This design was run with modified .lib files in place of the original ASAP7 PDK's. Gate delays, capacitances and power were changed (see the excerpt below), so these are not the results of the original ASAP7. The PDK's .lef, .gds and wire RC files are unchanged.

## config.mk

```make
export PLATFORM = asap7
export DESIGN_NAME = uart_receiver
export DESIGN_NICKNAME = d
export VERILOG_FILES = /design/src/rtl/uart_pkg.sv /design/src/rtl/uart_tick_gen.sv /design/src/rtl/uart_receiver.sv
export SDC_FILE = /design/constraint.sdc
export NUM_CORES = 1
export LEC_CHECK = 0
export BUFFER_PORTS_ARGS = -buffer_cell BUFx2_ASAP7_75t_R
export CAP_MARGIN = 20
export CORE_ASPECT_RATIO = 1.5
export CORE_MARGIN = 2
export CORE_UTILIZATION = 25
export CORNER = WC
export DETAILED_ROUTE_END_ITERATION = 6
export PLACE_DENSITY = 0.55
export SETUP_SLACK_MARGIN = 10.0
export SLEW_MARGIN = 20
export SYNTH_ARGS = -nofsm -noshare
export SYNTH_HDL_FRONTEND = slang
export SYNTH_SLANG_ARGS = --single-unit
export WC_NLDM_LIB_FILES = /design/modified/asap7sc7p5t_AO_RVT_SS_nldm_211120.lib /design/modified/asap7sc7p5t_INVBUF_RVT_SS_nldm_220122.lib /design/modified/asap7sc7p5t_OA_RVT_SS_nldm_211120.lib /design/modified/asap7sc7p5t_SIMPLE_RVT_SS_nldm_211120.lib /design/modified/asap7sc7p5t_SEQ_RVT_SS_nldm_220123.lib
```

## constraint.sdc

```tcl
# times in ps, capacitances in fF
create_clock -name sysclk -period 430 [get_ports sysclk]
set_clock_uncertainty 10 [all_clocks]
set_input_delay 64.5 -clock sysclk [delete_from_list [all_inputs] [get_ports sysclk]]
set_output_delay 64.5 -clock sysclk [all_outputs]
set_load 1 [all_outputs]
```

## src/rtl/uart_pkg.sv

```systemverilog
//==== uart_pkg -- shared types and helpers for the UART blocks ==== rev 1.0
`default_nettype none

package uart_pkg;

  typedef enum logic [1:0] {
    IDLE  = 2'd0,
    START = 2'd1,
    DATA  = 2'd2,
    STOP  = 2'd3
  } state_t;

  localparam int FRAME_BITS = 10;
  localparam int DATA_BITS  = 8;

  // Sysclk cycles per oversample tick, never below one.
  function automatic int calc_div(input int clk_freq, input int baud, input int oversample);
    int d;
    d = clk_freq / (baud * oversample);
    return (d < 1) ? 1 : d;
  endfunction

  function automatic logic maj3(input logic a, input logic b, input logic c);
    return (a & b) | (a & c) | (b & c);
  endfunction

endpackage

`default_nettype wire

```

## src/rtl/uart_tick_gen.sv

```systemverilog
//==== uart_tick_gen -- oversample tick divider with phase restart ==== rev 1.0
`default_nettype none

module uart_tick_gen #(
  parameter int DIV = 10
) (
  input  logic sysclk,
  input  logic reset,
  input  logic restart,
  output logic tick
);

  localparam int CW = (DIV > 1) ? $clog2(DIV) : 1;
  localparam logic [CW-1:0] LAST = CW'(DIV - 1);

  logic [CW-1:0] cnt;

  always_ff @(posedge sysclk) begin
    if (!reset) begin
      cnt <= '0;
    end else if (restart || cnt == LAST) begin
      cnt <= '0;
    end else begin
      cnt <= cnt + 1'b1;
    end
  end

  // Suppressed on restart so the first tick lands a full DIV after the edge.
  assign tick = (cnt == LAST) && !restart;

endmodule

`default_nettype wire

```

## src/rtl/uart_receiver.sv

```systemverilog
//==== uart_receiver -- 8N1 receive path with optional data-bit inversion ==== rev 1.0
`default_nettype none

module uart_receiver
  import uart_pkg::*;
#(
  parameter int CLK_FREQ   = 100_000_000,
  parameter int BAUD       = 9600,
  parameter int OVERSAMPLE = 16,
  parameter int DATA_INV   = 1
) (
  input  logic       sysclk,
  input  logic       reset,
  input  logic       enable,
  input  logic       UART_RX,
  output logic [7:0] RX_DATA,
  output logic       RX_STATUS,
  output logic       frame_err,
  output logic       busy
);

  localparam int DIV = calc_div(CLK_FREQ, BAUD, OVERSAMPLE);
  localparam int MID = OVERSAMPLE / 2;
  localparam int TCW = $clog2(OVERSAMPLE);
  localparam logic [TCW-1:0] TC_LAST = TCW'(OVERSAMPLE - 1);
  localparam logic [TCW-1:0] TC_S0   = TCW'(MID - 1);
  localparam logic [TCW-1:0] TC_S1   = TCW'(MID);
  localparam logic [TCW-1:0] TC_S2   = TCW'(MID + 1);
  localparam logic [2:0]     LAST_BIT = 3'(DATA_BITS - 1);

  state_t         state;
  logic           sync1, rx_s, rx_prev;
  logic [TCW-1:0] tc, tc_nx;
  logic [2:0]     bit_cnt;
  logic [7:0]     shift;
  logic           s_a, s_b;
  logic           tick, restart, falling, bit_maj;

  assign falling = rx_prev & ~rx_s;
  assign restart = (state == IDLE) && enable && falling;
  assign tc_nx   = (tc == TC_LAST) ? '0 : tc + 1'b1;
  assign bit_maj = maj3(s_a, s_b, rx_s);
  assign busy    = (state != IDLE);

  uart_tick_gen #(.DIV(DIV)) u_tick (
    .sysclk (sysclk),
    .reset  (reset),
    .restart(restart),
    .tick   (tick)
  );

  always_ff @(posedge sysclk) begin
    if (!reset) begin
      sync1     <= 1'b1;
      rx_s      <= 1'b1;
      rx_prev   <= 1'b1;
      state     <= IDLE;
      tc        <= '0;
      bit_cnt   <= '0;
      shift     <= '0;
      s_a       <= 1'b0;
      s_b       <= 1'b0;
      RX_DATA   <= 8'h00;
      RX_STATUS <= 1'b0;
      frame_err <= 1'b0;
    end else begin
      sync1     <= UART_RX;
      rx_s      <= sync1;
      rx_prev   <= rx_s;
      RX_STATUS <= 1'b0;
      frame_err <= 1'b0;
      if (!enable) begin
        state <= IDLE;
      end else if (state == IDLE) begin
        if (falling) begin
          state <= START;
          tc    <= '0;
        end
      end else if (tick) begin
        tc <= tc_nx;
        if (tc_nx == TC_S0) s_a <= rx_s;
        if (tc_nx == TC_S1) s_b <= rx_s;
        case (state)
          START: begin
            // Two high samples already outvote the third: treat as a glitch.
            if (tc_nx == TC_S1 && s_a && rx_s) begin
              state <= IDLE;
            end else if (tc_nx == '0) begin
              state   <= DATA;
              bit_cnt <= '0;
            end
          end
          DATA: begin
            if (tc_nx == TC_S2) shift <= {bit_maj, shift[7:1]};
            if (tc_nx == '0) begin
              if (bit_cnt == LAST_BIT) state <= STOP;
              bit_cnt <= bit_cnt + 1'b1;
            end
          end
          STOP: begin
            if (tc_nx == TC_S2) begin
              state <= IDLE;
              if (bit_maj) begin
                RX_DATA   <= (DATA_INV != 0) ? ~shift : shift;
                RX_STATUS <= 1'b1;
              end else begin
                frame_err <= 1'b1;
              end
            end
          end
          default: state <= IDLE;
        endcase
      end
    end
  end

endmodule

`default_nettype wire

```

## asap7_excerpts/config.mk

```make
# From asap7/config.mk (excerpt)
# The design's config.mk overrides what is set with ?=.
export DONT_USE_CELLS          = *x1p*_ASAP7* *xp*_ASAP7*
export DONT_USE_CELLS          += SDF* ICG*
export PLACE_DENSITY ?= 0.60
export MIN_ROUTING_LAYER       ?= M2
export MIN_CLK_ROUTING_LAYER   ?= M4
export MAX_ROUTING_LAYER       ?= M7
```

## asap7_excerpts/tech.lef

```lef
# From asap7/lef/asap7_tech_1x_201209.lef (excerpt)
LAYER M2
  TYPE ROUTING ;
  DIRECTION HORIZONTAL ;
  WIDTH 0.018 ;
  PITCH 0.045 0.036 ;
END M2
LAYER M3
  TYPE ROUTING ;
  DIRECTION VERTICAL ;
  PITCH 0.036 ;
  WIDTH 0.018 ;
END M3
LAYER M4
  TYPE ROUTING ;
  DIRECTION HORIZONTAL ;
  PITCH 0.048 ;
  WIDTH 0.024 ;
END M4
LAYER M5
  TYPE ROUTING ;
  DIRECTION VERTICAL ;
  PITCH 0.048 ;
  WIDTH 0.024 ;
END M5
LAYER M6
  TYPE ROUTING ;
  DIRECTION HORIZONTAL ;
  PITCH 0.064 ;
  WIDTH 0.032 ;
END M6
LAYER M7
  TYPE ROUTING ;
  DIRECTION VERTICAL ;
  PITCH 0.064 ;
  WIDTH 0.032 ;
  TYPE ROUTING ;
  DIRECTION VERTICAL ;
END M7
# From asap7/lef/asap7sc7p5t_28_R_1x_220121a.lef (excerpt)
SITE asap7sc7p5t
  CLASS CORE ;
  SIZE 0.054 BY 0.270 ;
END asap7sc7p5t
```

## asap7_excerpts/setRC.tcl

```tcl
# From asap7/setRC.tcl (excerpt)
# kohm/um and fF/um, for estimates until the routed wires are extracted.
set_layer_rc -layer M2 -resistance 4.62311E-02 -capacitance 1.84542E-01
set_layer_rc -layer M3 -resistance 3.63251E-02 -capacitance 1.53955E-01
set_layer_rc -layer M4 -resistance 2.03083E-02 -capacitance 1.89434E-01
set_layer_rc -layer M5 -resistance 1.93005E-02 -capacitance 1.71593E-01
set_layer_rc -layer M6 -resistance 1.18619E-02 -capacitance 1.76146E-01
set_layer_rc -layer M7 -resistance 1.25311E-02 -capacitance 1.47030E-01
set_wire_rc -signal -resistance 3.23151E-02 -capacitance 1.73323E-01
set_wire_rc -clock -resistance 5.13971E-02 -capacitance 1.44549E-01
```

## asap7_excerpts/modified/cells.lib

```liberty
/* modified .lib (not the original values) */
/* Excerpt of the modified library that the flow read. It holds, for a selection of cell families,
   the type with the most total area after synthesis of run 1. It also covers part of the worst
   setup path after synthesis of run 1. Some of that path's arcs have their delay table, with only
   the index points near the path's slews and loads. Of an arc's conditions, only those that set its
   delay on the path are kept. Further tables are examples, with their first few index points only.
   All files have the units and conditions of the first. Everything else is left out. */
/* /design/modified/asap7sc7p5t_AO_RVT_SS_nldm_211120.lib (modified) */
library (asap7sc7p5t_AO_RVT_SS_nldm_211120) {
  delay_model : table_lookup;
  capacitive_load_unit (1,ff);
  leakage_power_unit : "1pW";
  time_unit : "1ps";
  voltage_unit : "1V";
  input_threshold_pct_fall : 50;
  input_threshold_pct_rise : 50;
  nom_voltage : 0.63;
  output_threshold_pct_fall : 50;
  output_threshold_pct_rise : 50;
  slew_lower_threshold_pct_fall : 10;
  slew_lower_threshold_pct_rise : 10;
  slew_upper_threshold_pct_fall : 90;
  slew_upper_threshold_pct_rise : 90;
  lu_table_template (delay_template_7x7_x1) {
    variable_1 : input_net_transition;
    variable_2 : total_output_net_capacitance;
  }
  cell (AO21x1_ASAP7_75t_R) {
    area : 0.08748;
    leakage_power () {
      value : 1005.21;
    }
    pin (Y) {
      direction : output;
      function : "(A1 * A2) + (B)";
      max_capacitance : 46.08;
      timing () {
        related_pin : "A1";
        timing_sense : positive_unate;
        timing_type : combinational;
        cell_rise (delay_template_7x7_x1) {
          index_1 ("5, 10, 20");
          index_2 ("0.72, 1.44");
          values ( \
            "21.5868, 26.1803", \
            "22.6914, 27.2877", \
            "24.828, 29.3942" \
          );
        }
      }
    }
    pin (A1) {
      direction : input;
      capacitance : 0.41675;
    }
    pin (A2) {
      direction : input;
      capacitance : 0.427884;
    }
    pin (B) {
      direction : input;
      capacitance : 0.428604;
    }
  }
}
/* /design/modified/asap7sc7p5t_INVBUF_RVT_SS_nldm_220122.lib (modified) */
library (asap7sc7p5t_INVBUF_RVT_SS_nldm_211120) {
  lu_table_template (delay_template_7x7_x1) {
    variable_1 : input_net_transition;
    variable_2 : total_output_net_capacitance;
  }
  cell (BUFx2_ASAP7_75t_R) {
    area : 0.0729;
    leakage_power () {
      value : 1904.76;
    }
    pin (Y) {
      direction : output;
      function : "A";
      max_capacitance : 92.16;
    }
    pin (A) {
      direction : input;
      capacitance : 0.450785;
    }
  }
  cell (BUFx6f_ASAP7_75t_R) {
    area : 0.1458;
    pin (Y) {
      direction : output;
      function : "A";
      max_capacitance : 184.32;
      timing () {
        related_pin : "A";
        timing_sense : positive_unate;
        timing_type : combinational;
        cell_rise (delay_template_7x7_x1) {
          index_1 ("5, 10, 20");
          index_2 ("2.88, 5.76, 11.52");
          values ( \
            "15.6055, 18.4842, 23.5918", \
            "17.0509, 19.9787, 25.0436", \
            "19.8286, 22.6833, 27.7477" \
          );
        }
      }
    }
    pin (A) {
      direction : input;
      capacitance : 0.996124;
    }
  }
  cell (INVx1_ASAP7_75t_R) {
    area : 0.04374;
    leakage_power () {
      value : 551.583;
    }
    pin (Y) {
      direction : output;
      function : "!A";
      max_capacitance : 46.08;
      timing () {
        related_pin : "A";
        timing_sense : negative_unate;
        timing_type : combinational;
        cell_rise (delay_template_7x7_x1) {
          index_1 ("5, 10, 20");
          index_2 ("0.72, 1.44");
          values ( \
            "9.63795, 14.1846", \
            "11.3543, 15.9323", \
            "14.7537, 19.4279" \
          );
        }
      }
    }
    pin (A) {
      direction : input;
      capacitance : 0.509314;
    }
  }
}
/* /design/modified/asap7sc7p5t_OA_RVT_SS_nldm_211120.lib (modified) */
library (asap7sc7p5t_OA_RVT_SS_nldm_211120) {
  lu_table_template (delay_template_7x7_x1) {
    variable_1 : input_net_transition;
    variable_2 : total_output_net_capacitance;
  }
  power_lut_template (power_template_7x7_x1) {
    variable_1 : input_transition_time;
    variable_2 : total_output_net_capacitance;
  }
  cell (OA211x2_ASAP7_75t_R) {
    area : 0.11664;
    leakage_power () {
      value : 1638.65;
    }
    pin (Y) {
      direction : output;
      function : "(A1 * B * C) + (A2 * B * C)";
      max_capacitance : 92.16;
      timing () {
        related_pin : "B";
        timing_sense : positive_unate;
        timing_type : combinational;
        when : "(A1 * !A2 * C)";
        cell_rise (delay_template_7x7_x1) {
          index_1 ("10, 20, 40");
          index_2 ("1.44, 2.88, 5.76");
          values ( \
            "37.4409, 43.5067, 53.6755", \
            "39.8984, 45.9581, 56.1224", \
            "44.719, 50.76, 60.9154" \
          );
        }
      }
      internal_power () {
        related_pin : "C";
        when : "(!A1 * A2 * B)";
        rise_power (power_template_7x7_x1) {
          index_1 ("5, 10");
          index_2 ("1.44, 2.88");
          values ( \
            "0.109595, 0.112467", \
            "0.10908, 0.11196" \
          );
        }
      }
    }
    pin (A1) {
      direction : input;
      capacitance : 0.438942;
    }
    pin (A2) {
      direction : input;
      capacitance : 0.466961;
    }
    pin (B) {
      direction : input;
      capacitance : 0.353994;
    }
    pin (C) {
      direction : input;
      capacitance : 0.363901;
    }
  }
}
/* /design/modified/asap7sc7p5t_SIMPLE_RVT_SS_nldm_211120.lib (modified) */
library (asap7sc7p5t_SIMPLE_RVT_SS_nldm_211120) {
  lu_table_template (delay_template_7x7_x1) {
    variable_1 : input_net_transition;
    variable_2 : total_output_net_capacitance;
  }
  power_lut_template (power_template_7x7_x1) {
    variable_1 : input_transition_time;
    variable_2 : total_output_net_capacitance;
  }
  cell (AND3x1_ASAP7_75t_R) {
    area : 0.08748;
    leakage_power () {
      value : 1326.86;
    }
    pin (Y) {
      direction : output;
      function : "(A * B * C)";
      max_capacitance : 46.08;
      timing () {
        related_pin : "A";
        timing_sense : positive_unate;
        timing_type : combinational;
        cell_rise (delay_template_7x7_x1) {
          index_1 ("5, 10");
          index_2 ("0.72, 1.44, 2.88");
          values ( \
            "25.8904, 30.6002, 38.7711", \
            "26.8677, 31.5498, 39.744" \
          );
        }
      }
    }
    pin (A) {
      direction : input;
      capacitance : 0.559641;
    }
    pin (B) {
      direction : input;
      capacitance : 0.521356;
    }
    pin (C) {
      direction : input;
      capacitance : 0.52055;
    }
  }
  cell (MAJx2_ASAP7_75t_R) {
    area : 0.13122;
    leakage_power () {
      value : 1991.08;
    }
    pin (Y) {
      direction : output;
      function : "(A * B) + (A * C) + (B * C)";
      max_capacitance : 92.16;
      timing () {
        related_pin : "A";
        timing_sense : positive_unate;
        timing_type : combinational;
        cell_rise (delay_template_7x7_x1) {
          index_1 ("5, 10");
          index_2 ("1.44, 2.88, 5.76");
          values ( \
            "37.1007, 43.9914, 55.9241", \
            "38.8854, 45.7569, 57.7042" \
          );
        }
      }
    }
    pin (A) {
      direction : input;
      capacitance : 0.516968;
    }
    pin (B) {
      direction : input;
      capacitance : 0.972994;
    }
    pin (C) {
      direction : input;
      capacitance : 0.820838;
    }
  }
  cell (NAND2x1_ASAP7_75t_R) {
    area : 0.08748;
    leakage_power () {
      value : 826.119;
    }
    pin (Y) {
      direction : output;
      function : "(!A) + (!B)";
      max_capacitance : 46.08;
      timing () {
        related_pin : "A";
        timing_sense : negative_unate;
        timing_type : combinational;
        cell_fall (delay_template_7x7_x1) {
          index_1 ("80, 160, 320");
          index_2 ("0.72, 1.44, 2.88");
          values ( \
            "25.1918, 31.0456, 40.6956", \
            "31.1791, 39.5685, 52.6124", \
            "36.373, 48.6015, 67.3234" \
          );
        }
      }
      internal_power () {
        related_pin : "B";
        rise_power (power_template_7x7_x1) {
          index_1 ("5, 10");
          index_2 ("0.72, 1.44, 2.88");
          values ( \
            "0.145544, 0.150096, 0.153408", \
            "0.139566, 0.145267, 0.149215" \
          );
        }
      }
    }
    pin (A) {
      direction : input;
      capacitance : 0.878654;
    }
    pin (B) {
      direction : input;
      capacitance : 0.878222;
    }
  }
  cell (NOR2x1_ASAP7_75t_R) {
    area : 0.08748;
    leakage_power () {
      value : 1068.5;
    }
    pin (Y) {
      direction : output;
      function : "(!A * !B)";
      max_capacitance : 46.08;
      timing () {
        related_pin : "A";
        timing_sense : negative_unate;
        timing_type : combinational;
        cell_rise (delay_template_7x7_x1) {
          index_1 ("5, 10, 20");
          index_2 ("0.72, 1.44, 2.88");
          values ( \
            "16.7336, 22.3138, 33.3522", \
            "18.6922, 24.3137, 35.3975", \
            "22.0826, 27.7462, 38.8974" \
          );
        }
      }
    }
    pin (A) {
      direction : input;
      capacitance : 1.05303;
    }
    pin (B) {
      direction : input;
      capacitance : 1.07033;
    }
  }
  cell (OR5x1_ASAP7_75t_R) {
    area : 0.11664;
    leakage_power () {
      value : 497.587;
    }
    pin (Y) {
      direction : output;
      function : "(A) + (B) + (C) + (D) + (E)";
      max_capacitance : 46.08;
      timing () {
        related_pin : "B";
        timing_sense : positive_unate;
        timing_type : combinational;
        cell_fall (delay_template_7x7_x1) {
          index_1 ("40, 80");
          index_2 ("0.72, 1.44");
          values ( \
            "80.2157, 88.3611", \
            "89.3571, 97.5155" \
          );
        }
      }
    }
    pin (A) {
      direction : input;
      capacitance : 0.50238;
    }
    pin (B) {
      direction : input;
      capacitance : 0.452129;
    }
    pin (C) {
      direction : input;
      capacitance : 0.450522;
    }
    pin (D) {
      direction : input;
      capacitance : 0.451853;
    }
    pin (E) {
      direction : input;
      capacitance : 0.490537;
    }
  }
  cell (XOR2x2_ASAP7_75t_R) {
    area : 0.16038;
    leakage_power () {
      value : 2106.58;
    }
    pin (Y) {
      direction : output;
      function : "(A * !B) + (!A * B)";
      max_capacitance : 92.16;
      timing () {
        related_pin : "A";
        timing_sense : positive_unate;
        timing_type : combinational;
        when : "!B";
        cell_rise (delay_template_7x7_x1) {
          index_1 ("5, 10");
          index_2 ("1.44, 2.88, 5.76");
          values ( \
            "28.833, 34.1623, 43.3447", \
            "30.1043, 35.4223, 44.5982" \
          );
        }
      }
    }
    pin (A) {
      direction : input;
      capacitance : 0.771002;
    }
    pin (B) {
      direction : input;
      capacitance : 0.820052;
    }
  }
}
/* /design/modified/asap7sc7p5t_SEQ_RVT_SS_nldm_220123.lib (modified) */
library (asap7sc7p5t_SEQ_RVT_SS_nldm_220123) {
  lu_table_template (delay_template_7x7) {
    variable_1 : input_net_transition;
    variable_2 : total_output_net_capacitance;
  }
  power_lut_template (passive_power_template_7x1) {
    variable_1 : input_transition_time;
  }
  cell (DFFHQNx1_ASAP7_75t_R) {
    area : 0.2916;
    leakage_power () {
      value : 3053.79;
    }
    pin (QN) {
      direction : output;
      function : "IQN";
      max_capacitance : 46.08;
      timing () {
        related_pin : "CLK";
        timing_sense : non_unate;
        timing_type : rising_edge;
        cell_rise (delay_template_7x7) {
          index_1 ("5, 10");
          index_2 ("2.88, 5.76");
          values ( \
            "118.432, 146.51", \
            "120.836, 148.909" \
          );
        }
      }
    }
    pin (CLK) {
      direction : input;
      capacitance : 0.437705;
      internal_power () {
        when : "(!D * !QN)";
        fall_power (passive_power_template_7x1) {
          index_1 ("5, 10");
          values ( \
            "0.248216, 0.247059" \
          );
        }
      }
    }
    pin (D) {
      direction : input;
      capacitance : 0.514231;
    }
    ff (IQN,IQNN) {
      clocked_on : "CLK";
      next_state : "!D";
    }
  }
}
```

The following results are with the modified .lib, not the original.
# ---- Yosys cells after proc, flatten, opt, wreduce, memory -nomap -nowiden
# Cells that the tools add are included.
dict set report classes {
  addsub 3
  eq_ne 17
  n_mux 19
  n_bitwise 14
  reduce_logical 22
}
# cell count
set op_table {}
lappend op_table {{$mux W2} 8}
lappend op_table {{$mux W4} 4}
lappend op_table {{$eq A4 B4 Y1 const B} 3}
lappend op_table {{$reduce_and A6 Y1} 2}
lappend op_table {{$add A10 B1 Y10 const B} 1}
lappend op_table {{$eq A10 B10 Y1 const B} 1}
lappend op_table {{$mux W3} 3}
lappend op_table {{$ne A3 B3 Y1 const B} 3}
lappend op_table {{$ne A2 B2 Y1 const B} 4}
lappend op_table {{$not A8 Y8} 1}
lappend op_table {{$reduce_and A4 Y1} 2}
lappend op_table {{$not A1 Y1} 7}
lappend op_table {{$reduce_and A7 Y1} 1}
lappend op_table {{$pmux W2 S3} 1}
lappend op_table {{$pmux W3 S2} 1}
lappend op_table {{$reduce_bool A2 Y1} 3}
lappend op_table {{$reduce_or A6 Y1} 1}
lappend op_table {{$logic_and A1 B1 Y1} 5}
lappend op_table {{$reduce_and A5 Y1} 1}
lappend op_table {{$add A4 B1 Y4 const B} 1}
lappend op_table {{$and A1 B1 Y1} 4}
lappend op_table {{$eq A2 B2 Y1 const B} 2}
lappend op_table {{$eq A4 B3 Y1 const B} 1}
lappend op_table {{$logic_not A4 Y1} 1}
lappend op_table {{12 further kinds} 14}
dict set report word_totals {
  reg_bits 42
  input_bits 4
  output_inout_bits 11
  word_cells 88
}

# ---- Logic depth before layout (Yosys ltp)
# Gate-level depths: netlist of run 1.
dict set report depth {
  word_depth 9
  depth_mapped 9
  mapped_depth_nobuf 6
}

# ---- By module
# From an unflattened synthesis of run 1, not the netlist that was laid out.
dict set report unflattened {
  hier_cells 243
  hier_area_um2 29.933
}
# mod n_inst cells_each area_per_inst_um2 seq_area_each_um2
set by_module_without_submodules {}
lappend by_module_without_submodules {uart_receiver 1 195 23.415 9.331}
lappend by_module_without_submodules {uart_tick_gen 1 48 6.517 2.916}

# ---- Least setup slack after synthesis of run 1
# OpenSTA, ideal clock, no wires.
dict set report synth_timing {
  path_kind {flip-flop to flip-flop}
  from {register u_tick.cnt[4]}
  to {register RX_DATA[4]}
  setup_time_ps 35.0
  t_arrival_ps 453.6
  t_required_ps 385.0
  setup_slack_ps -68.6
  path_stages_with_launch 9
  path_buffers 3
  period_less_slack_ps 498.6
  path_cell_list {DFFHQNx1 NAND2x1 OR5x1 OR5x1 BUFx6f BUFx12f NAND2x1 OA211x2 BUFx6f}
}
dict set report synth_via {
  elab_chain_cells 3
}
# element line
set synth_lines {}
lappend synth_lines {{start, declared} uart_tick_gen.sv:16} ;# logic [CW-1:0] cnt;
lappend synth_lines {{start signal, assigned} uart_tick_gen.sv:24} ;# cnt <= cnt + 1'b1;
lappend synth_lines {{$eq A10 B10 Y1} uart_tick_gen.sv:29} ;# assign tick = (cnt == LAST) && !restart;
lappend synth_lines {{$logic_and A1 B1 Y1} uart_tick_gen.sv:29}
lappend synth_lines {{$reduce_and A6 Y1 (no source line)} --}
lappend synth_lines {{end signal, assigned} uart_receiver.sv:104} ;# RX_DATA <= (DATA_INV != 0) ? ~shift : shift;
lappend synth_lines {{end, declared} uart_receiver.sv:16} ;# output logic [7:0] RX_DATA,
# Every way passes these cells.
# A chain may end at the register's enable or synchronous reset.

# ---- Worst setup path after layout of run 1
dict set report layout_timing {
  from {register state[0]}
  to {register shift[0]}
}
dict set report layout_via {
  elab_chain_cells 6
  elab_cells_between_ends 8
  cone_classes {eq/ne: 1; bitwise: 1; reduce/logical: 6}
}
# element line
set layout_lines {}
lappend layout_lines {{start, declared} uart_receiver.sv:31} ;# state_t state;
lappend layout_lines {{start signal, assigned} uart_receiver.sv:57} ;# state <= IDLE;
lappend layout_lines {{start signal, assigned} uart_receiver.sv:73} ;# state <= IDLE;
lappend layout_lines {{start signal, assigned} uart_receiver.sv:76} ;# state <= START;
lappend layout_lines {{$logic_not A2 Y1} {uart_receiver.sv:40, uart_receiver.sv:74}}
lappend layout_lines {{$logic_and A1 B1 Y1 (2 in a row)} uart_receiver.sv:40} ;# assign restart = (state == IDLE) && enable && falling;
lappend layout_lines {{$logic_not A1 Y1} uart_tick_gen.sv:29}
lappend layout_lines {{$logic_and A1 B1 Y1} uart_tick_gen.sv:29}
lappend layout_lines {{$reduce_and A5 Y1 (no source line) (*)} --}
lappend layout_lines {{end signal, assigned} uart_receiver.sv:94} ;# if (tc_nx == TC_S2) shift <= {bit_maj, shift[7:1]};
lappend layout_lines {{end, declared} uart_receiver.sv:35} ;# logic [7:0] shift;
# Every way passes the cells marked *; elsewhere a longest branch is shown, timed or not.

# ---- The excerpt's cells in the synthesized netlist of run 1
# cell count total_area_um2
set synth_cells_by_type {}
lappend synth_cells_by_type {DFFHQNx1 42 12.247}
lappend synth_cells_by_type {NAND2x1 32 2.799}
lappend synth_cells_by_type {OA211x2 22 2.566}
lappend synth_cells_by_type {INVx1 37 1.618}
lappend synth_cells_by_type {BUFx2 21 1.531}
lappend synth_cells_by_type {AND3x1 13 1.137}
lappend synth_cells_by_type {OR5x1 5 0.583}
lappend synth_cells_by_type {AO21x1 6 0.525}
lappend synth_cells_by_type {NOR2x1 6 0.525}
lappend synth_cells_by_type {BUFx6f 3 0.437}
lappend synth_cells_by_type {XOR2x2 2 0.321}
lappend synth_cells_by_type {MAJx2 1 0.131}
lappend synth_cells_by_type {{types not in the excerpt (16)} 60 6.269}
lappend synth_cells_by_type {{all cells} 250 30.691}

# ---- Slew, load and delay along the worst setup path after synthesis of run 1
# OpenSTA, ideal clock, no wires.
dict set report synth_path_start {
  path_kind {flip-flop to flip-flop}
  launch_clock_arrival_ps 0.0
}
# cell pins edge_in_out input_slew_ps fanout load_fF arc_delay_ps out_arrival_ps
set synth_arcs {}
lappend synth_arcs {DFFHQNx1 {CLK to QN} {rise to rise} 0.0 6 3.85 125.5 125.5}
lappend synth_arcs {NAND2x1 {A to Y} {rise to fall} 95.5 1 0.49 24.3 149.8}
lappend synth_arcs {OR5x1 {E to Y} {fall to fall} 22.1 4 2.04 98.6 248.5}
lappend synth_arcs {OR5x1 {B to Y} {fall to fall} 47.0 1 1.00 84.9 333.4}
lappend synth_arcs {BUFx6f {A to Y} {fall to fall} 33.7 8 8.08 29.8 363.2}
lappend synth_arcs {BUFx12f {A to Y} {fall to fall} 16.1 10 5.66 21.0 384.2}
lappend synth_arcs {NAND2x1 {B to Y} {fall to rise} 9.7 1 0.35 12.2 396.4}
lappend synth_arcs {OA211x2 {B to Y} {rise to rise} 28.3 1 1.00 40.0 436.4}
lappend synth_arcs {BUFx6f {A to Y} {rise to rise} 18.9 1 0.51 17.2 453.6}
dict set report synth_path_end {
  t_arrival_ps 453.6
  t_required_ps 385.0
  setup_slack_ps -68.6
}

The following results are with the modified .lib, not the original.
==> key figures, run 1 <==
Setup path
  – R2r endpoint: shift[0]
  – Critical path class: reg2reg
  – Slowest cell on crit path: DFFHQNx1
  – Crit-path cells: AND2x4 -> OR5x1 -> BUFx3 -> OR4x1 -> BUFx6f -> NAND2x1 -> OA211x2
  – R2R Path Start: state[0]
  – Critical-path maximum fanout: 7
  – WP buf/inv: 2
  – Reg2reg setup slack: -27 ps
  – CP Data Arrival Time: 485 ps
  – Crit path capture type: flop
  – Crit-path max cell delay: 119 ps
  – Delay-heaviest family, CP: simple AND/OR/NAND/NOR gates
  – Required @ worst endpoint: 458 ps
  – R2R depth: 7
  – Worst Setup Start Kind: flop

Layout
  – Fraction of layout cells with a size suffix above 1: 43.2%
  – Register Area: 12.2 um2
  – Most frequent cells in the layout: BUFx3, DFFHQNx1, INVx1
  – Post-route cell area: 37.1 um2
  – Final Util: 31.3%
  – Most common cell after layout, fill and taps aside: BUFx3
  – Area Overhead vs Synth: 20.8%
  – Final #Nets: 290
  – Antenna diodes: 0
  – Multi-input logic area: 13.8 um2
  – Fill cells: 568

Power and ir drop
  – Sw Ratio: 35.2%
  – VDD IR-drop max: 787 uV
  – Cell Int Power: 0.0637 mW
  – PD cells: 2670 nW/um2
  – Seq pwr share: 51.7%
  – Net Switching: 0.0349 mW
  – Clock power frac: 40.9%
  – Final total power: 0.0991 mW
  – Comb pwr share: 7.4%
  – P_leak: 471 nW

Drt
  – First drt pass iteration count: 3
  – DR WL M4: 28 um
  – Uppermost layer routed: M5
  – M3 WL: 285 um
  – DR vias: 2067
  – DR DRC count: 0
  – Avg Vias per Cell: 5.37
  – Per-cell routed wire length: 1.42 um
  – Final WL: 546 um
  – DR iter-0 viols: 45
  – WL M2: 210 um
  – ANT nets after route: 0

Timing
  – Hold Violations, Final: 0
  – Achievable frequency: 2190 MHz
  – RSZ-0062 raised after global routing: yes
  – Relative slew slack: 72.2%
  – Final worst setup slack: -26.9 ps
  – Setup TNS: -440 ps
  – Period utilisation layout: 106%
  – # setup viols final: 22
  – Worst slew pin tran: 89.1 ps
  – Post-layout min period: 457 ps
  – Final Max Slew Viols: 0

Floorplan
  – Die H: 17.6 um
  – Initial Util: 25.9%
  – I/O pin cnt: 15
  – DIE WIDTH: 13.0 um
  – Die Footprint: 229 um2
  – Core footprint: 119 um2
  – Row cnt: 49

Synth
  – Post-Synthesis Cell Area: 30.7 um2
  – Syn avg cell area: 0.123 um2
  – Ys Warns: 1
  – Yosys reg bits: 42
  – Seq/Total Area, Yosys: 39.9%
  – Library cells used by synthesis: 28
  – Cell count after synthesis: 250
  – Syn_nets: 254

Clock network
  – CTS tree: built
  – Hold buffer count at CTS: 0
  – Clock-pin slew of the registers on the worst-case setup and hold paths: 29 ps
  – Cts bufs inserted: 5
  – Clk Latency, worst-skew pair: 61 ps
  – Clk root buf: BUFx4
  – CTS Buffer Depth: 2
  – H-tree level count: 2
  – CTS sink cnt: 42

Place
  – IO buf count: 14
  – Cell Area, Placed: 34.8 um2
  – Routability congestion estimate: 0.515
  – Hpwl dp: 395 um

Min path
  – Worst hold path type: in2reg
  – Hold path startpoint: UART_RX
  – Hold Path Cell Cnt: 3
  – Endpoint, Worst Hold: sync1

Global route
  – Vias in the first global route: 2006
  – First-pass GRT wire length: 905 um
  – Largest net degree at the start of global routing: 35
  – Tot GR Track Use: 3.02%
  – Gr ovfl total: 0

Status
  – Violated checks: setup timing
  – Status: complete, but fails checks

Run
  – Maxcap violations: 0
==> state kept, by name (all words and copies together), names as in the netlist <==
register    count
state           2
tc              4
RX_DATA         8
u_tick.cnt     10
RX_STATUS       1
s_a             1
rx_prev         1
bit_cnt         3
s_b             1
sync1           1
frame_err       1
rx_s            1
shift           8
==> area by class of cell <==
type                            instances  area share [%]
Timing Repair Buffer                   66            15.5
Sequential cell                        42            33.0
Clock buffer                            6            1.57
Tap cell                               98            7.71
Clock inverter                          2           0.511
Inverter                               37            4.37
Multi-Input combinational cell        134            37.3
==> synthesized netlist by cell type, drive strengths merged <==
cell	number	share of area (%)
BUF	37	11
OR2	5	1.4
XOR2	2	1.0
AND2	11	3.3
OR4	5	1.7
AND5	3	1.1
MAJ	1	0.43
DFFHQN	42	40
OAI21	2	0.76
NAND2	32	9.1
AND3	13	3.7
AOI221	1	0.67
XNOR2	1	0.52
OA21	3	1.0
OR3	4	1.1
OA211	22	8.4
AOI21	3	1.1
OR5	5	1.9
AND4	5	1.7
NOR2	6	1.7
AO21	6	1.7
AO32	4	1.5
INV	37	5.3
==> routing by layer <==
layer,track usage (%),vias up
M4,1.00,13
M3,6.54,63
M2,5.77,1109
M1,-,882
M7,0,-
M6,0,0
M5,1.32,0
==> stage by stage <==
| stage | hold slack, ps | setup slack (ps) | std cells |
|---|---|---|---|
| 5_1_grt | 0.509 | -39.1 | 385 |
| 6_report | 2.93 | -26.9 | 385 |
| 2_1_floorplan | 52.3 | -67.0 | 250 |
| 3_5_place_dp | 73.7 | -30.6 | 364 |
| 3_3_place_gp | 74.2 | -29.2 | 364 |
| 4_1_cts | 0.966 | -25.8 | 382 |
==> power by group through the flow <==
stage / Clock (mW) / Sequential (mW) / Combinational (mW)
floorplan: 0 / 0.0530 / 0.00547
global placement: 0 / 0.0531 / 0.00717
detailed placement: 0 / 0.0531 / 0.00715
CTS: 0.0421 / 0.0512 / 0.00737
global route: 0.0441 / 0.0512 / 0.00791
finish: 0.0405 / 0.0512 / 0.00736
==> worst register-to-register path: stages, from the launching register on <==
cell and delay (ps):
DFFHQNx1 119, AND2x4 34, OR5x1 84, BUFx3 28, OR4x1 70, BUFx6f 32
NAND2x1 18, OA211x2 38
==> cell families (layout without fill, tap and decap cells) <==
| logic type | count (synthesis) | in the layout | share of synthesized area, % |
|---|---|---|---|
| fa+ha+maj | 1 | 1 | 0.428 |
| compound gates | 41 | 41 | 15.2 |
| simple gates | 89 | 89 | 26.8 |
| buf+inv | 74 | 111 | 16.2 |
| xor+xnor | 3 | 3 | 1.57 |
| flops | 42 | 42 | 39.9 |
==> worst max-delay path by stage <==
stage                       start    endpoint  slack [ps]  cells after the start
global placement         state[0]    shift[1]         -29                      7
finish                   state[0]    shift[0]         -27                      7
floorplan           u_tick.cnt[4]  RX_DATA[4]         -67                      8
CTS                 u_tick.cnt[6]    shift[5]         -26                      7
detailed placement       state[0]    shift[3]         -31                      7
global route             state[0]    shift[0]         -39                      7
==> timing repair <==
action / 4_1_cts / 5_1_grt
cloned: 2 / 0
setup endpoints to repair: 28 / 34
resized for setup: 4 / 3
pin swaps: 18 / 7
setup buffers: 8 / 3
No activity file was read; power rests on OpenSTA's default activity.
==> inputs of run 2 (changes only) <==
- BUFFER_PORTS_ARGS: -buffer_cell BUFx2_ASAP7_75t_R -> -buffer_cell BUFx3_ASAP7_75t_R
The following results are with the modified .lib, not the original.
==> run 2 against run 1 <==
  * The run still ends with setup timing unresolved
  * Power fell by 0.64%
  * First-iteration DRC count fell by 11%
  * Clock power fell by 1%
  * Final area did not move
  * Sequential power barely moved
  * Non-clock buffer count rose by 1
  * Die area did not move
  * Critical path depth fell by 1
  * Combinational power fell by 2%
  * Flip-flop and latch count did not move
  * Critical endpoint is now RX_DATA[2]
  * Highest routed layer unchanged
==> key figures, run 2 (synthesis results as in run 1) <==
Status
  – Status: complete, but fails checks
  – Violated checks: setup timing

Drt
  – First drt pass iteration count: 3
  – Per-cell routed wire length: 1.48 um
  – WL M2: 207 um
  – DR WL M4: 27 um
  – M3 WL: 321 um
  – DR vias: 2067
  – Final WL: 572 um
  – Avg Vias per Cell: 5.35
  – DR iter-0 viols: 40
  – DR DRC count: 0
  – ANT nets after route: 0

Place
  – IO buf count: 14
  – Hpwl dp: 416 um
  – Cell Area, Placed: 35.0 um2
  – Routability congestion estimate: 0.542
  – Pre-CTS WS: -31.6 ps

Setup path
  – Slowest cell on crit path: DFFHQNx1
  – Cell mode on critical path: OR5x1
  – Delay-heaviest family, CP: simple AND/OR/NAND/NOR gates
  – Critical path class: reg2reg
  – WP buf/inv: 1
  – CP Data Arrival Time: 483 ps
  – Crit-path max cell delay: 119 ps
  – Required @ worst endpoint: 457 ps
  – Crit-path cells: AND2x4 -> OR5x1 -> OR5x1 -> BUFx6f -> NAND2x1 -> OA211x2
  – Critical-path maximum fanout: 8
  – Worst Setup Start Kind: flop
  – Crit path capture type: flop

Layout
  – Fraction of layout cells with a size suffix above 1: 42.4%
  – Final Util: 31.3%
  – Area Overhead vs Synth: 20.8%
  – Top flop regs: u_tick.cnt x10, RX_DATA x8, shift x8
  – Most common cell after layout, fill and taps aside: BUFx3
  – Fill cells: 555
  – Largest register FFs: 10
  – Post-route cell area: 37.1 um2
  – Final #Nets: 291
  – Most frequent cells in the layout: BUFx3, DFFHQNx1, INVx1
  – Biggest register: u_tick.cnt
  – Antenna diodes: 0

Run
  – Maxcap violations: 0

Floorplan
  – DIE WIDTH: 13.0 um
  – Die Footprint: 229 um2
  – Die H: 17.6 um
  – I/O pin cnt: 15
  – Row cnt: 49
  – Initial Util: 25.9%
  – Core footprint: 119 um2

Global route
  – Largest net degree at the start of global routing: 36
  – Gr ovfl total: 0
  – Tot GR Track Use: 3.09%
  – Vias in the first global route: 2061
  – First-pass GRT wire length: 918 um

Clock network
  – H-tree level count: 2
  – Clk root buf: BUFx4
  – Cts bufs inserted: 5
  – Clock-pin slew of the registers on the worst-case setup and hold paths: 29 ps
  – CTS tree: built
  – CTS Buffer Depth: 2
  – Clk Latency, worst-skew pair: 60 ps
  – CTS sink cnt: 42

Power and ir drop
  – VDD IR-drop max: 807 uV
  – Sw Ratio: 35.6%
  – PD cells: 2660 nW/um2
  – Cell Int Power: 0.0630 mW
  – Comb pwr share: 7.3%
  – Seq pwr share: 52.0%
  – P_leak: 479 nW
  – Net Switching: 0.0350 mW
  – Clock power frac: 40.7%

Timing
  – Final worst setup slack: -25.2 ps
  – Final Max Slew Viols: 0
  – Achievable frequency: 2200 MHz
  – Hold Violations, Final: 0
  – Worst slew pin tran: 90.7 ps
  – # setup viols final: 22
  – RSZ-0062 raised after global routing: yes
  – Post-layout min period: 455 ps
  – Period utilisation layout: 106%
  – Relative slew slack: 71.7%
  – Hold WS: 19.6 ps

Min path
  – Worst hold path type: in2reg
==> run 2: layout make-up <==
| type | instances | area (um2) | share of cell area [%] |
|---|---|---|---|
| Clock buffer | 5 | 0.510 | 1.38 |
| Clock inverter | 3 | 0.233 | 0.629 |
| Inverter | 37 | 1.62 | 4.37 |
| Multi-Input combinational cell | 134 | 13.7 | 36.9 |
| Sequential cell | 42 | 12.2 | 33.0 |
| Tap cell | 98 | 2.86 | 7.71 |
| Timing Repair Buffer | 67 | 5.93 | 16.0 |
==> run 2: final timing paths <==
path / start / end / slack (ps) / depth (start not counted)
max: state[0] / RX_DATA[2] / -25 / 6
min: UART_RX / sync1 / 20 / 4
max reg2reg: state[0] / RX_DATA[2] / -25 / 6
min reg2reg: sync1 / rx_s / 78 / 1
==> run 2: what timing repair did <==
action	4_1_cts	5_1_grt
setup buffers	8	3
hold buffers	1	0
setup endpoints to repair	24	32
gates resized for setup	2	1
pin swaps	11	7
endpoints found under the hold margin	1	0
cloned	2	0
==> run 2: worst register-to-register path: cells and delay by family, from the launching register on <==
kind	cells	stage delay, ps
buffers and inverters	1	34
AND/OR/NAND/NOR	4	231
AO/OA/AOI/OAI	1	39
flip-flops	1	119
==> run 2: per-stage QoR <==
stage	setup TNS [ps]	power, mW	cells
after global placement	-515	0.0601	364
after floorplan	-962	0.0584	250
after global routing	-694	0.102	386
after CTS	-470	0.0990	383
final	-442	0.0985	386
after detailed placement	-521	0.0602	364
==> run 2: power groups by stage <==
stage          clock [mW]  combinational [mW]  sequential [mW]
6_report           0.0400             0.00723           0.0512
3_3_place_gp            0             0.00707           0.0530
3_5_place_dp            0             0.00710           0.0531
2_1_floorplan           0             0.00547           0.0530
5_1_grt            0.0432             0.00773           0.0512
4_1_cts            0.0405             0.00722           0.0512
==> run 2: routing by layer <==
layer  vias up  share of wire, %  GRT usage, %
M3          50                56          7.11
M4          13               4.7          1.06
M1         884                 -             -
M6           0                 0             0
M5           0               2.6          1.06
M2        1120                36          5.59
M7           -                 0             0
==> inputs of run 3 (changes only) <==
- RECOVER_POWER: not set -> 50
The following results are with the modified .lib, not the original.
==> run 3 against run 2 <==
  * The run still ends with setup timing unresolved
  * Register-to-register slack barely moved
  * First-iteration DRC count fell by 7.5%
  * Flip-flop and latch count did not move
  * Largest power group unchanged
  * Largest cell class unchanged
==> key figures, run 3 (synthesis results as in run 1) <==
Status
  – Status: complete, but fails checks
  – Violated checks: setup timing

Drt
  – ANT nets after route: 0
  – DR vias: 2073
  – First drt pass iteration count: 3
  – DR iter-0 viols: 37
  – Final WL: 569 um
  – Per-cell routed wire length: 1.47 um
  – DR DRC count: 0
  – Avg Vias per Cell: 5.37

Setup path
  – Crit path capture type: flop
  – CP Data Arrival Time: 483 ps
  – Reg2reg setup slack: -26 ps
  – R2R Path Start: state[0]
  – Worst Setup Start Kind: flop
  – Required @ worst endpoint: 457 ps
  – Critical-path maximum fanout: 8
  – R2r endpoint: RX_DATA[2]
  – R2R depth: 6
  – Critical path class: reg2reg

Timing
  – Achievable frequency: 2200 MHz
  – Worst slew pin tran: 90.6 ps
  – Hold WS: 19.8 ps
  – Post-layout min period: 456 ps
  – Relative slew slack: 71.7%
  – Hold Violations, Final: 0
  – Period utilisation layout: 106%
  – Final worst setup slack: -25.5 ps
  – RSZ-0062 raised after global routing: yes
  – # setup viols final: 22
  – Final Max Slew Viols: 0

Layout
  – Area Overhead vs Synth: 20.2%
  – Fill cells: 561
  – Most frequent cells in the layout: BUFx3, DFFHQNx1, INVx1
  – Largest register FFs: 10
  – Most common cell after layout, fill and taps aside: BUFx3
  – Final #Nets: 291
  – Top flop regs: u_tick.cnt x10, RX_DATA x8, shift x8
  – Biggest register: u_tick.cnt
  – Antenna diodes: 0
  – Fraction of layout cells with a size suffix above 1: 42.4%

Power and ir drop
  – Sw Ratio: 35.5%
  – Net Switching: 0.0349 mW
  – Clock power frac: 40.6%
  – PD cells: 2670 nW/um2
  – Comb pwr share: 7.3%
  – P_leak: 466 nW
  – Cell Int Power: 0.0629 mW
  – VDD IR-drop max: 804 uV
  – Seq pwr share: 52.1%

Clock network
  – Clk root buf: BUFx4
  – CTS tree: built
  – Clk Latency, worst-skew pair: 60 ps
  – CTS Buffer Depth: 2
  – Clock-pin slew of the registers on the worst-case setup and hold paths: 29 ps
  – H-tree level count: 2
  – Cts bufs inserted: 5
  – CTS sink cnt: 42

Min path
  – Worst hold path type: in2reg
  – Hold Path Cell Cnt: 4
  – Endpoint, Worst Hold: sync1
  – Hold path startpoint: UART_RX

Floorplan
  – Initial Util: 25.9%
  – I/O pin cnt: 15
  – Core footprint: 119 um2
  – Row cnt: 49
  – Die H: 17.6 um
  – DIE WIDTH: 13.0 um
  – Die Footprint: 229 um2

Global route
  – First-pass GRT wire length: 918 um
  – Tot GR Track Use: 3.09%
  – Gr ovfl total: 0
  – Largest net degree at the start of global routing: 36
  – Vias in the first global route: 2061

Place
  – Pre-CTS WS: -31.6 ps
  – Hpwl dp: 416 um
  – IO buf count: 14
  – Routability congestion estimate: 0.542

Run
  – Maxcap violations: 0
## run 3: changes by cell type in the layout (fill, tap and decap cells not counted)
cell   delta
BUFx2    +12
BUFx3    -12
## run 3: metal layers
layer | global-route usage [%] | vias to the layer above | wire length, um
M6 | 0 | 0 | 0
M1 | - | 884 | -
M5 | 1.06 | 0 | 16
M4 | 1.06 | 12 | 28
M3 | 7.11 | 55 | 317
M2 | 5.59 | 1122 | 206
M7 | 0 | - | 0
## run 3: worst max-delay path, stage by stage (launching register included)
cell and delay (ps):
DFFHQNx1 120, AND2x4 34, OR5x1 83, OR5x1 93, BUFx6f 34, NAND2x1 18
OA211x2 39
## run 3: layout make-up
cell class / instances / area [um2] / area share, %
clock inverter: 3 / 0.233 / 0.632
inverter: 37 / 1.62 / 4.39
sequential: 42 / 12.2 / 33.2
clock buffer: 5 / 0.510 / 1.38
multi-input combinational: 134 / 13.7 / 37.0
timing repair buffer: 67 / 5.76 / 15.6
tap: 98 / 2.86 / 7.75
## run 3: power groups by stage
| stage | clock (mW) | combinational [mW] | sequential [mW] |
|---|---|---|---|
| 2_1_floorplan | 0 | 0.00547 | 0.0530 |
| 3_3_place_gp | 0 | 0.00707 | 0.0530 |
| 3_5_place_dp | 0 | 0.00710 | 0.0531 |
| 4_1_cts | 0.0405 | 0.00722 | 0.0512 |
| 5_1_grt | 0.0432 | 0.00769 | 0.0512 |
| 6_report | 0.0399 | 0.00718 | 0.0512 |
## run 3: worst max path at each step
stage                  startpoint    endpoint  slack [ps]  cells past startpoint
finish                   state[0]  RX_DATA[2]         -26                      6
detailed placement       state[0]    shift[4]         -32                      7
global placement         state[0]    shift[1]         -31                      7
global route                tc[0]    shift[1]         -35                      7
floorplan           u_tick.cnt[4]  RX_DATA[4]         -67                      8
CTS                      state[0]    shift[4]         -25                      7
## run 3: metrics by stage
step | utilization [%] | instances | total power, mW | instance area (um2) | setup TNS, ps
CTS | 31.0 | 383 | 0.0990 | 36.7 | -470
floorplan | - | 250 | 0.0584 | 30.8 | -962
global placement | 29.5 | 364 | 0.0601 | 35.0 | -515
global route | 31.1 | 386 | 0.102 | 36.9 | -694
finish | 31.1 | 386 | 0.0983 | 36.9 | -448
detailed placement | 29.5 | 364 | 0.0602 | 35.0 | -521
## run 3: what timing repair did
item,CTS,global route
setup buffers,8,3
setup endpoints to repair,24,32
hold endpoints to repair,1,0
hold buffers,1,0
pin swaps,11,7
cloned,2,0
resized for setup,2,1
